===== config.mk =====
export PLATFORM = ihp-sg13g2
export DESIGN_NAME = hazard_pipe
export DESIGN_NICKNAME = d
export VERILOG_FILES = /design/src/rtl/hazard_pipe_pkg.sv /design/src/rtl/hazard_pipe_md_busy_ctr.sv /design/src/rtl/hazard_pipe.sv
export SDC_FILE = /design/constraint.sdc
export NUM_CORES = 1
export LEC_CHECK = 0
export ABC_AREA = 1
export BUFFER_PORTS_ARGS = -buffer_cell sg13g2_buf_4
export CAP_MARGIN = 15
export CELL_PAD_IN_SITES_DETAIL_PLACEMENT = 0
export CELL_PAD_IN_SITES_GLOBAL_PLACEMENT = 1
export CORE_ASPECT_RATIO = 0.9
export CORE_MARGIN = 17
export CORE_UTILIZATION = 37
export CTS_CLUSTER_DIAMETER = 60
export CTS_CLUSTER_SIZE = 4
export DETAILED_ROUTE_END_ITERATION = 7
export PLACE_DENSITY = 0.8
export SLEW_MARGIN = 20
export SYNTH_ARGS = -nofsm -noshare
export SYNTH_HDL_FRONTEND = slang
export SYNTH_SLANG_ARGS = --single-unit

===== constraint.sdc =====
create_clock -name clk -period 1.2 [get_ports clk]
set_clock_uncertainty 0.2 [all_clocks]
set_input_delay 0.12 -clock clk [delete_from_list [all_inputs] [get_ports clk]]
set_output_delay 0.12 -clock clk [all_outputs]
set_load 0.05 [all_outputs]

===== src/rtl/hazard_pipe_pkg.sv =====
// hazard_pipe_pkg: shared encodings, stage types and bubble constants for hazard_pipe
package hazard_pipe_pkg;
  localparam logic [1:0] TUSE_NONE = 2'b11;
  localparam logic [1:0] TNEW_LINK = 2'd0;
  localparam logic [1:0] TNEW_ALU = 2'd1;
  localparam logic [1:0] TNEW_LOAD = 2'd2;
  localparam logic [1:0] MD_NONE = 2'b00;
  localparam logic [1:0] MD_MULT = 2'b01;
  localparam logic [1:0] MD_DIV = 2'b10;
  localparam logic [1:0] MD_HILO = 2'b11;
  typedef struct packed {
    logic [4:0] a1;
    logic [4:0] a2;
    logic [4:0] a3;
    logic       reg_write;
    logic       jal;
    logic       jalr;
    logic [1:0] tnew;
    logic [1:0] md;
  } e_stage_t;
  typedef struct packed {
    logic [4:0] a2;
    logic [4:0] a3;
    logic       reg_write;
    logic       jal;
    logic       jalr;
    logic [1:0] tnew;
  } m_stage_t;
  typedef struct packed {
    logic [4:0] a3;
    logic       reg_write;
    logic       jal;
    logic       jalr;
    logic [1:0] tnew;
  } w_stage_t;
  localparam e_stage_t E_BUBBLE = '0;
  localparam m_stage_t M_BUBBLE = '0;
  localparam w_stage_t W_BUBBLE = '0;
  function automatic logic [1:0] sat_dec(input logic [1:0] t);
    return (t == 2'd0) ? 2'd0 : t - 2'd1;
  endfunction
  function automatic logic is_md_start(input logic [1:0] md);
    return (md == MD_MULT) || (md == MD_DIV);
  endfunction
endpackage


===== src/rtl/hazard_pipe_md_busy_ctr.sv =====
// md_busy_ctr: multiply/divide occupancy countdown
module md_busy_ctr
  import hazard_pipe_pkg::*;
#(
  parameter int MULT_CYCLES = 5,
  parameter int DIV_CYCLES = 10
) (
  input  logic       clk,
  input  logic       reset_n,
  input  logic [1:0] md_e,
  output logic       md_busy
);
  localparam int MAX_CYCLES = (MULT_CYCLES > DIV_CYCLES) ? MULT_CYCLES : DIV_CYCLES;
  localparam int W = $clog2(MAX_CYCLES + 1);
  logic [W-1:0] cnt;
  always_ff @(posedge clk or negedge reset_n)
    if (!reset_n) cnt <= '0;
    else cnt <= (md_e == MD_MULT) ? W'(MULT_CYCLES) :
                (md_e == MD_DIV) ? W'(DIV_CYCLES) :
                (cnt != '0) ? cnt - W'(1) : '0;
  assign md_busy = is_md_start(md_e) || (cnt != '0);
endmodule


===== src/rtl/hazard_pipe.sv =====
// hazard_pipe: E/M/W control pipeline with Tuse/Tnew stall detection and mult/div busy tracking
module hazard_pipe
  import hazard_pipe_pkg::*;
#(
  parameter int MULT_CYCLES = 5,
  parameter int DIV_CYCLES = 10
) (
  input  logic       clk,
  input  logic       reset_n,
  input  logic [4:0] A1_D,
  input  logic [4:0] A2_D,
  input  logic [1:0] Tuse_rs_D,
  input  logic [1:0] Tuse_rt_D,
  input  logic [4:0] A3_D,
  input  logic [1:0] Tnew_D,
  input  logic       RegWrite_D,
  input  logic       jal_D,
  input  logic       jalr_D,
  input  logic [1:0] md_D,
  output logic       stall,
  output logic [4:0] A1_E,
  output logic [4:0] A2_E,
  output logic [4:0] A2_M,
  output logic [4:0] A3_E,
  output logic [4:0] A3_M,
  output logic [4:0] A3_W,
  output logic       RegWrite_E,
  output logic       RegWrite_M,
  output logic       RegWrite_W,
  output logic       jal_E,
  output logic       jal_M,
  output logic       jal_W,
  output logic       jalr_E,
  output logic       jalr_M,
  output logic       jalr_W,
  output logic [1:0] Tnew_E,
  output logic [1:0] Tnew_M,
  output logic [1:0] Tnew_W,
  output logic       md_busy
);
  e_stage_t d, e;
  m_stage_t m;
  w_stage_t w;
  logic live_e, live_m, haz_rs, haz_rt, md_stall;
  assign d = '{a1: A1_D, a2: A2_D, a3: A3_D, reg_write: RegWrite_D, jal: jal_D,
               jalr: jalr_D, tnew: Tnew_D, md: md_D};
  always_ff @(posedge clk or negedge reset_n)
    if (!reset_n) begin
      e <= E_BUBBLE;
      m <= M_BUBBLE;
      w <= W_BUBBLE;
    end else begin
      e <= stall ? E_BUBBLE : d;
      m <= '{a2: e.a2, a3: e.a3, reg_write: e.reg_write, jal: e.jal, jalr: e.jalr,
             tnew: sat_dec(e.tnew)};
      w <= '{a3: m.a3, reg_write: m.reg_write, jal: m.jal, jalr: m.jalr,
             tnew: sat_dec(m.tnew)};
    end
  md_busy_ctr #(.MULT_CYCLES(MULT_CYCLES), .DIV_CYCLES(DIV_CYCLES)) u_md (
    .clk(clk), .reset_n(reset_n), .md_e(e.md), .md_busy(md_busy)
  );
  assign live_e = e.reg_write && (e.a3 != 5'd0);
  assign live_m = m.reg_write && (m.a3 != 5'd0);
  assign haz_rs = (Tuse_rs_D != TUSE_NONE) &&
                  ((live_e && A1_D == e.a3 && Tuse_rs_D < e.tnew) ||
                   (live_m && A1_D == m.a3 && Tuse_rs_D < m.tnew));
  assign haz_rt = (Tuse_rt_D != TUSE_NONE) &&
                  ((live_e && A2_D == e.a3 && Tuse_rt_D < e.tnew) ||
                   (live_m && A2_D == m.a3 && Tuse_rt_D < m.tnew));
  assign md_stall = (md_D != MD_NONE) && (md_busy || is_md_start(e.md));
  assign stall = reset_n && (haz_rs || haz_rt || md_stall);
  assign A1_E = e.a1;
  assign A2_E = e.a2;
  assign A2_M = m.a2;
  assign A3_E = e.a3;
  assign A3_M = m.a3;
  assign A3_W = w.a3;
  assign RegWrite_E = e.reg_write;
  assign RegWrite_M = m.reg_write;
  assign RegWrite_W = w.reg_write;
  assign jal_E = e.jal;
  assign jal_M = m.jal;
  assign jal_W = w.jal;
  assign jalr_E = e.jalr;
  assign jalr_M = m.jalr;
  assign jalr_W = w.jalr;
  assign Tnew_E = e.tnew;
  assign Tnew_M = m.tnew;
  assign Tnew_W = w.tnew;
endmodule


==> results.cfg, run 1 <==
[min_path]
min_path_type = reg -> reg

[logic_synthesis]
ys_ff_latch = 51
synth.top_cell.area_share_pct = 60.0
synth.area.top_cells = dfrbpq_1, nand2_1, a21oi_2, inv_1, xnor2_1
yosysSeqAreaShare_pct = 60.0
yosysWarnings = 1
synth_top_area_cell = dfrbpq_1
syn_nets = 262
synth_area_per_cell_sq_um = 17.8
synth_cell_types = 21
synth_cells = 234
synth_area_sq_mm = 0.00416

[cells_and_area]
drive_above_1_share_pct = 30.8
register_area_sq_mm = 0.00251
diodes = 0
multi_input_area_sq_mm = 0.00122
fin_area_sq_mm = 0.00613
area_growth_pct = 47.1
finalNetCount = 414
num-fill-cells = 627

[floorplanning]
ios = 75
die_area_sq_mm = 0.0196
die_w_microns = 146
die_y_microns = 135
start_util_pct = 38.0
std_cell_rows = 26
core_area_sq_mm = 0.0109
taps = 0

[placement]
dp_hpwl_microns = 6530
placed_cell_area_sq_mm = 0.00545
gp_congestion = 0.506
port_buffers = 74
place_ws_ns = -0.175

[detailed_routing]
drc = 0
via_per_inst = 4.69
wl_metal3_microns = 3670
firstDrtPassIters = 4
wl_microns = 8320
vias = 1825
wl_metal4_microns = 68
drtAntennaViolNets = 0
metal2_length_microns = 4590
wl_per_cell_microns = 21.4
drt-initial-drc-count = 119

[global_route]
grt_use_total_pct = 6.36
antenna_found_initial = 0
grt_pass1_vias = 2156
grt_start_max_net_pins = 9
grt_first_pass_wirelength_microns = 13800
grt_overflow = 0

[pwr]
seq_power_share_pct = 60.0
intPower_w = 0.00336
clkPwrFrac_pct = 14.8
swShare_pct = 23.8
power_density_mw_per_mm2 = 718
p_sw_w = 0.00105
power_leakage_nw = 345
ir_drop_uv = 8100
combinationalPowerShare_pct = 25.2

[flow_run]
maxCapViolCount = 0

[clocking]
clock_latency_ns = 0.23
cts_max_path_buffers = 2
clk_pin_slew_worst_paths_ns = 0.05
ctsRootBufferMaster = buf_4
htree_levels = 3
tritoncts = done
clock-sinks = 51
cts-buffers-inserted = 9

[sta]
timing.final.ws_setup_ns = -0.420
whs_ns = 0.0101
tightest_slew_ns = 0.219
maxSlewViolCount = 0
fin_crit_sh_pct = 135
finalSetupViolCount = 26
grt_setup_unrepaired = yes
hold_viol = 0
post-route-min-period_ns = 1.62
drv_fanout = 0
slew_headroom_pct = 91.3
max_freq_ghz = 0.617

[setup_path]
cp.required_ns = 0.88
crit_type = reg -> out
worstPathArrival_ns = 1.30
startpoint_type = flop
worstPathMaxFanout = 2
crit_path_end_kind = primary output

[status]
violations = negative setup slack
status = finished with violations
-- layer usage --
metal | vias to the layer above | part of all wire [%] | GRT usage, %
Metal1 | 1053 | - | -
Metal2 | 768 | 55 | 15.9
Metal3 | 4 | 44 | 10.1
Metal4 | 0 | 0.82 | 0.364
Metal5 | - | 0 | 0
-- layout make-up --
class | instances | area share, %
Clock buffer | 9 | 2.13
Inverter | 37 | 3.46
Timing Repair Buffer | 163 | 33.2
Sequential cell | 51 | 40.9
Multi-Input combinational cell | 124 | 19.9
Clock inverter | 5 | 0.444
-- per-stage QoR --
| step | total power, W | TNS, ns | utilization [%] | cells |
|---|---|---|---|---|
| 6_report | 0.00440 | -6.43 | 56.0 | 389 |
| 5_1_grt | 0.00460 | -8.31 | 56.0 | 389 |
| 4_1_cts | 0.00449 | -6.04 | 57.1 | 408 |
| 3_5_place_dp | 0.00363 | -3.43 | 49.8 | 343 |
| 3_3_place_gp | 0.00362 | -3.58 | 49.8 | 343 |
| 2_1_floorplan | 0.00326 | -8.28 | - | 234 |
-- logic make-up after synthesis --
kind of cell / count (synthesis) / share of synthesized area, %
compound gates: 28 / 8.80
xor+xnor: 14 / 4.88
buf+inv: 59 / 10.9
flops: 51 / 60.0
simple gates: 82 / 15.4
-- synthesized netlist by cell type (all sizes together) --
cell and n:
a22oi 2, nand3 7, a21oi 23, xor2 1, nor4 2, nand2b 3
xnor2 13, buf 22, dfrbpq 51, o21ai 3, and2 1, nor2 21
nand3b 1, nand2 42, nor2b 5, inv 37
-- what timing repair did --
action | CTS | global route
endpoints found under the hold margin | 23 | 0
setup endpoints to repair | 24 | 28
pin swaps | 4 | 3
gates cloned | 0 | 0
resized for setup | 9 | 3
hold buffers | 23 | 0
setup buffers | 31 | 5
-- registers in the layout, summed over array words and instances, names as in the netlist, 2 cells and up --
signal and cells:
A3_W 5, A3_M 5, A2_M 5, Tnew_E 2
u_md.cnt 4, Tnew_M 2, A3_E 5, e 2
A2_E 5, Tnew_W 2, A1_E 5
-- worst paths after layout --
check / startpoint / endpoint / slack [ns] / depth (start not counted)
max in group asynchronous: reset_n / A3_E[3]$_DFF_PN0_ / 0.19 / 4
setup / recovery: u_md.cnt[0]$_DFF_PN0_ / stall / -0.42 / 9
setup reg to reg: u_md.cnt[0]$_DFF_PN0_ / e[0]$_DFF_PN0_ / -0.32 / 11
hold reg to reg: jalr_E$_DFF_PN0_ / jalr_M$_DFF_PN0_ / 0.01 / 0
hold / removal: jalr_E$_DFF_PN0_ / jalr_M$_DFF_PN0_ / 0.01 / 0
min in group asynchronous: reset_n / u_md.cnt[0]$_DFF_PN0_ / 0.05 / 2
-- power by group through the flow --
stage | logic [W] | registers (W) | clock network (W)
finish | 0.00111 | 0.00264 | 0.000653
global route | 0.00122 | 0.00266 | 0.000730
CTS | 0.00117 | 0.00264 | 0.000676
detailed placement | 0.000966 | 0.00267 | 0
global placement | 0.000960 | 0.00266 | 0
floorplan | 0.000464 | 0.00279 | 0
-- worst max-delay path: stages (launching register included) --
cell and delay [ns]:
dfrbpq_2 0.21, inv_4 0.03, nand3b_1 0.14, nor2_2 0.11, nand3_1 0.11, o21ai_1 0.08
nand3_1 0.11, buf_2 0.10, and2_2 0.09, buf_8 0.09
-- cells in the final DEF (no fill, tap or decap), drive strengths merged --
master,n
xnor2,13
a22oi,2
buf,149
inv,42
nand3,7
nand3b,1
nor2,21
o21ai,3
xor2,1
nor4,2
dlygate4sd3,23
nand2b,3
and2,1
nand2,42
a21oi,23
nor2b,5
dfrbpq,51
(Power assumes the default switching activity.)
==> run 2: changes to the inputs <==
- BUFFER_PORTS_ARGS: -buffer_cell sg13g2_buf_4 -> default
- CORE_MARGIN: 17 -> default
- CORE_UTILIZATION: 37 -> 43
- DONT_BUFFER_PORTS: default -> 1
- PLACE_DENSITY: 0.8 -> 0.78
==> run 2 against run 1 <==
Compared with the run above:
- the flow finishes with violations (negative hold slack, negative setup slack)
- utilization decreased by 3.6 points
- hold slack lost 0.25 ns
- fmax grew 4.2%
- die area shrank 9.3%
- worst setup slack improved by 0.066 ns
- flip-flop and latch count is the same
==> results.cfg, run 2 (synthesis results as in run 1) <==
[detailed_routing]
drt-initial-drc-count = 66
firstDrtPassIters = 4
wl_per_cell_microns = 24.7
drc = 0
wl_microns = 7430
vias = 1580
via_per_inst = 5.25
drtAntennaViolNets = 0

[cells_and_area]
final_cell_mix = buf_1, nand2_1, dfrbpq_1
diodes = 0
fin_area_sq_mm = 0.00490
drive_above_1_share_pct = 16.9
final_common_cell = buf_1
finalNetCount = 324
num-fill-cells = 541
area_growth_pct = 17.8

[setup_path]
worstPathArrival_ns = 1.23
path_buf_inv = 2
endpoint = stall
reg2reg_slack_ns = -0.27
path_depth = 8
critical-path-top-delay-family = simple AND/OR/NAND/NOR gates
worstPathMaxFanout = 2
reg2reg_from = u_md.cnt[1]$_DFF_PN0_
r2r_end = e[0]$_DFF_PN0_
crit_type = reg -> out
critical_path.slowest_cell = dfrbpq_2
crit_path_end_kind = primary output
crit_start = u_md.cnt[1]$_DFF_PN0_
cp.required_ns = 0.88
cp_cell_sequence = inv_4 > nand3b_1 > nor2_2 > nand3_1 > o21ai_1 > nand3_1 > buf_2 > and2_2
path_common_cell = nand3_1
critical-path-max-stage-delay_ns = 0.20
reg2reg_depth = 11
startpoint_type = flop

[pwr]
swShare_pct = 23.1
p_sw_w = 0.000955
power_leakage_nw = 305
combinationalPowerShare_pct = 15.7
ir_drop_uv = 7030
power_density_mw_per_mm2 = 841
seq_power_share_pct = 68.0
intPower_w = 0.00317
clkPwrFrac_pct = 16.3

[status]
violations = negative hold slack, negative setup slack
status = finished with violations

[clocking]
tritoncts = done
clock_latency_ns = 0.24
cts-buffers-inserted = 9
ctsRootBufferMaster = buf_4
htree_levels = 3
postCtsHoldBufs = 19
clk_pin_slew_worst_paths_ns = 0.05
clock-sinks = 51
cts_max_path_buffers = 2

[global_route]
grt_first_pass_wirelength_microns = 11600
antenna_found_initial = 0
grt_use_total_pct = 6.09
grt_start_max_net_pins = 75
grt_pass1_vias = 1714
grt_overflow = 0

[sta]
slew_headroom_pct = 89.7
grt_setup_unrepaired = yes
whs_ns = -0.238
hold_viol = 73
max_freq_ghz = 0.643
drv_fanout = 0
maxSlewViolCount = 0
post-route-min-period_ns = 1.55
fin_crit_sh_pct = 130
timing.final.ws_setup_ns = -0.354
tightest_slew_ns = 0.257
finalSetupViolCount = 24

[placement]
place_ws_ns = -0.219
gp_congestion = 0.489
dp_hpwl_microns = 5500
port_buffers = 0
placed_cell_area_sq_mm = 0.00429

[floorplanning]
std_cell_rows = 24
die_y_microns = 128
die_area_sq_mm = 0.0178
ios = 75
start_util_pct = 44.5
taps = 0
die_w_microns = 139
core_area_sq_mm = 0.00936

[flow_run]
maxCapViolCount = 0

[min_path]
min_path_type = in -> reg
## run 2: cell count changes in the layout (fill, tap and decap cells not counted), moves of 2 or more
cell | before | now
dlygate4sd3_1 | 23 | 19
buf_1 | 58 | 49
dfrbpq_1 | 47 | 41
buf_4 | 81 | 9
buf_8 | 7 | 5
dfrbpq_2 | 4 | 10
## run 2: layout make-up
type                    count  area, sq um  share of cell area [%]
clock buffers              11          145                    2.96
clock inverters             5         27.2                   0.555
inverters                  37          212                    4.33
multi-input cells         124         1220                    24.8
flip-flops and latches     51         2520                    51.3
repair buffers             73          787                    16.1
## run 2: timing repair
item | 4_1_cts | 5_1_grt
resized for setup | 6 | 13
endpoints found under the hold margin | 73 | 73
pin swaps | 3 | 3
setup buffers | 10 | 2
setup endpoints to repair | 24 | 24
## run 2: layer usage
| metal | track usage, % | vias up | routed length (microns) |
|---|---|---|---|
| Metal3 | 9.21 | 15 | 3140 |
| Metal1 | - | 870 | - |
| Metal4 | 0 | 0 | 90 |
| Metal5 | 0 | - | 0 |
| Metal2 | 16.2 | 695 | 4190 |
## run 2: worst min-delay path by stage
| stage | end | start | cells after the start | slack [ns] |
|---|---|---|---|---|
| final | A1_E[1]$_DFF_PN0_ | reset_n | 1 | -0.24 |
| after global routing | A1_E[0]$_DFF_PN0_ | reset_n | 1 | -0.23 |
| after CTS | A3_E[3]$_DFF_PN0_ | reset_n | 1 | -0.21 |
| after detailed placement | e[0]$_DFF_PN0_ | md_D[0] | 2 | 0.004 |
| after global placement | A1_E[4]$_DFF_PN0_ | A1_D[4] | 2 | 0.003 |
| after floorplan | A2_M[0]$_DFF_PN0_ | A2_E[0]$_DFF_PN0_ | 0 | -0.009 |
## run 2: per-stage QoR
step | total power (W) | hold slack [ns] | TNS, ns | std cells | utilization (%)
6_report | 0.00412 | -0.238 | -4.97 | 301 | 52.4
5_1_grt | 0.00429 | -0.227 | -7.11 | 301 | 52.4
4_1_cts | 0.00412 | -0.213 | -5.47 | 304 | 52.0
3_5_place_dp | 0.00337 | 0.00413 | -4.02 | 260 | 45.9
3_3_place_gp | 0.00336 | 0.00261 | -3.74 | 260 | 45.9
2_1_floorplan | 0.00326 | -0.00893 | -8.28 | 234 | -
## run 2: power groups by stage
stage	Sequential [W]	Clock [W]	Combinational (W)
finish	0.00280	0.000674	0.000648
global route	0.00282	0.000762	0.000710
CTS	0.00280	0.000697	0.000625
detailed placement	0.00283	0	0.000537
global placement	0.00283	0	0.000531
floorplan	0.00279	0	0.000464
==> run 3: changes to the inputs <==
- CORE_UTILIZATION: 43 -> 44
- CTS_BUF_LIST: default -> sg13g2_buf_2
- CTS_CLUSTER_SIZE: 4 -> 8
- PLACE_DENSITY: 0.78 -> 0.8
- SETUP_SLACK_MARGIN: default -> 0.15
==> run 3 against run 2 <==
Compared with the run above:
- the run still ends with negative hold slack, negative setup slack unresolved
- power is 0.81% lower
- utilization is 2.9 points higher
- fmax is 6.0% lower
- via count is essentially flat
- worst setup slack lost 0.099 ns
- sequential share of layout area fell by 2.2 points
- final cell count up 0.66%
- critical path type unchanged
- critical endpoint unchanged
- largest cell class unchanged
==> results.cfg, run 3 (synthesis results as in run 1) <==
[sta]
grt_setup_unrepaired = yes
whs_ns = -0.282
post-route-min-period_ns = 1.65
fin_crit_sh_pct = 138
tightest_slew_ns = 0.230
fin_tns_setup_ns = -7.52
slew_headroom_pct = 90.8
finalSetupViolCount = 24
max_freq_ghz = 0.605
maxSlewViolCount = 0
hold_viol = 73
timing.final.ws_setup_ns = -0.453
drv_fanout = 0

[clocking]
clock_latency_ns = 0.27
cts_max_path_buffers = 2
ctsRootBufferMaster = buf_2
tritoncts = done
postCtsHoldBufs = 18
clk_pin_slew_worst_paths_ns = 0.09
clock-sinks = 51
cts-buffers-inserted = 9
htree_levels = 3

[pwr]
p_sw_w = 0.000971
intPower_w = 0.00312
clkPwrFrac_pct = 12.7
ir_drop_uv = 9170
power_density_mw_per_mm2 = 798
seq_power_share_pct = 68.3
combinationalPowerShare_pct = 19.0
power_leakage_nw = 297
swShare_pct = 23.7

[setup_path]
startpoint_type = flop
crit_type = reg -> out
cp.required_ns = 0.88
worstPathMaxFanout = 2
reg2reg_depth = 13
worstPathArrival_ns = 1.33
crit_path_end_kind = primary output

[cells_and_area]
fin_area_sq_mm = 0.00513
finalNetCount = 328
register_area_sq_mm = 0.00252
final_core_utilization_pct = 55.3
area_growth_pct = 23.1
final_cell_mix = nand2_1, inv_1, dfrbpq_1
final_common_cell = nand2_1
multi_input_area_sq_mm = 0.00121
drive_above_1_share_pct = 24.8
finalNonFillerCells = 303
diodes = 0
num-fill-cells = 491

[status]
violations = negative hold slack, negative setup slack
status = finished with violations

[detailed_routing]
firstDrtPassIters = 4
drt-initial-drc-count = 82
drtAntennaViolNets = 0
drc = 0
via_per_inst = 5.22
wl_microns = 7610
wl_per_cell_microns = 25.1
vias = 1581

[global_route]
grt_use_total_pct = 6.26
grt_pass1_vias = 1699
grt_first_pass_wirelength_microns = 11700
grt_overflow = 0
antenna_found_initial = 0
grt_start_max_net_pins = 75

[floorplanning]
ios = 75
die_w_microns = 138
core_area_sq_mm = 0.00928
std_cell_rows = 24
die_y_microns = 127
die_area_sq_mm = 0.0175
start_util_pct = 44.9
taps = 0

[flow_run]
maxCapViolCount = 0

[placement]
gp_congestion = 0.496
dp.cells = 259
port_buffers = 0
dp_hpwl_microns = 5440
placed_cell_area_sq_mm = 0.00433

[min_path]
min_path_type = in -> reg
worstHoldPathCells = 1
## run 3: cell types whose count changed in the layout (fill, tap and decap cells not counted)
cell	change
buf_1	-20
buf_16	+3
buf_2	+16
buf_4	-1
buf_8	+5
dfrbpq_1	-2
dfrbpq_2	+2
dlygate4sd3_1	-1
nor2_1	+1
nor2_2	-1
## run 3: layout make-up
cell class,instances,area share (%)
Inverter,37,4.14
Sequential cell,51,49.2
Clock buffer,9,1.59
Timing Repair Buffer,77,20.9
Multi-Input combinational cell,124,23.6
Clock inverter,5,0.531
## run 3: path summary, 6_finish.rpt
path	startpoint	slack, ns	end
min in group asynchronous	reset_n	-0.26	A3_E[3]$_DFF_PN0_
worst max-delay path	u_md.cnt[0]$_DFF_PN0_	-0.45	stall
max in group asynchronous	reset_n	1.00	jal_W$_DFF_PN0_
worst max register to register	u_md.cnt[0]$_DFF_PN0_	-0.44	A2_E[2]$_DFF_PN0_
worst min register to register	A3_E[4]$_DFF_PN0_	0.06	A3_M[4]$_DFF_PN0_
worst min-delay path	reset_n	-0.28	A3_E[0]$_DFF_PN0_
## run 3: what timing repair did
item	in CTS	in global routing
hold endpoints to repair	73	73
endpoints found under the setup margin	37	39
pin swaps	3	2
gates resized for setup	25	36
setup buffers	11	1
## run 3: critical path: stages, from the launching register on
cell and delay [ns]:
dfrbpq_2 0.22, inv_4 0.03, nand3b_1 0.12, nor2_2 0.07, nand3_1 0.11, o21ai_1 0.08, nand3_1 0.16, buf_8 0.12
and2_2 0.15
## run 3: power by group through the flow
stage / sequential (W) / clock (W) / combinational (W)
2_1_floorplan: 0.00279 / 0 / 0.000464
3_3_place_gp: 0.00283 / 0 / 0.000572
3_5_place_dp: 0.00283 / 0 / 0.000580
4_1_cts: 0.00279 / 0.000539 / 0.000677
5_1_grt: 0.00281 / 0.000604 / 0.000841
6_report: 0.00280 / 0.000520 / 0.000776
## run 3: stage by stage
stage / worst slack, ns / hold WS [ns] / total power (W)
after floorplan: -0.385 / -0.00893 / 0.00326
after global placement: -0.175 / 0.00328 / 0.00340
after detailed placement: -0.193 / 0.00902 / 0.00341
after CTS: -0.456 / -0.254 / 0.00400
after global routing: -0.590 / -0.262 / 0.00425
final: -0.453 / -0.282 / 0.00409
## run 3: routing by layer
metal / vias to the layer above / GRT usage [%] / wire length [microns]
Metal1: 874 / - / -
Metal2: 690 / 17.0 / 4360
Metal5: - / 0 / 0
Metal4: 0 / 0 / 64
Metal3: 17 / 9.21 / 3180
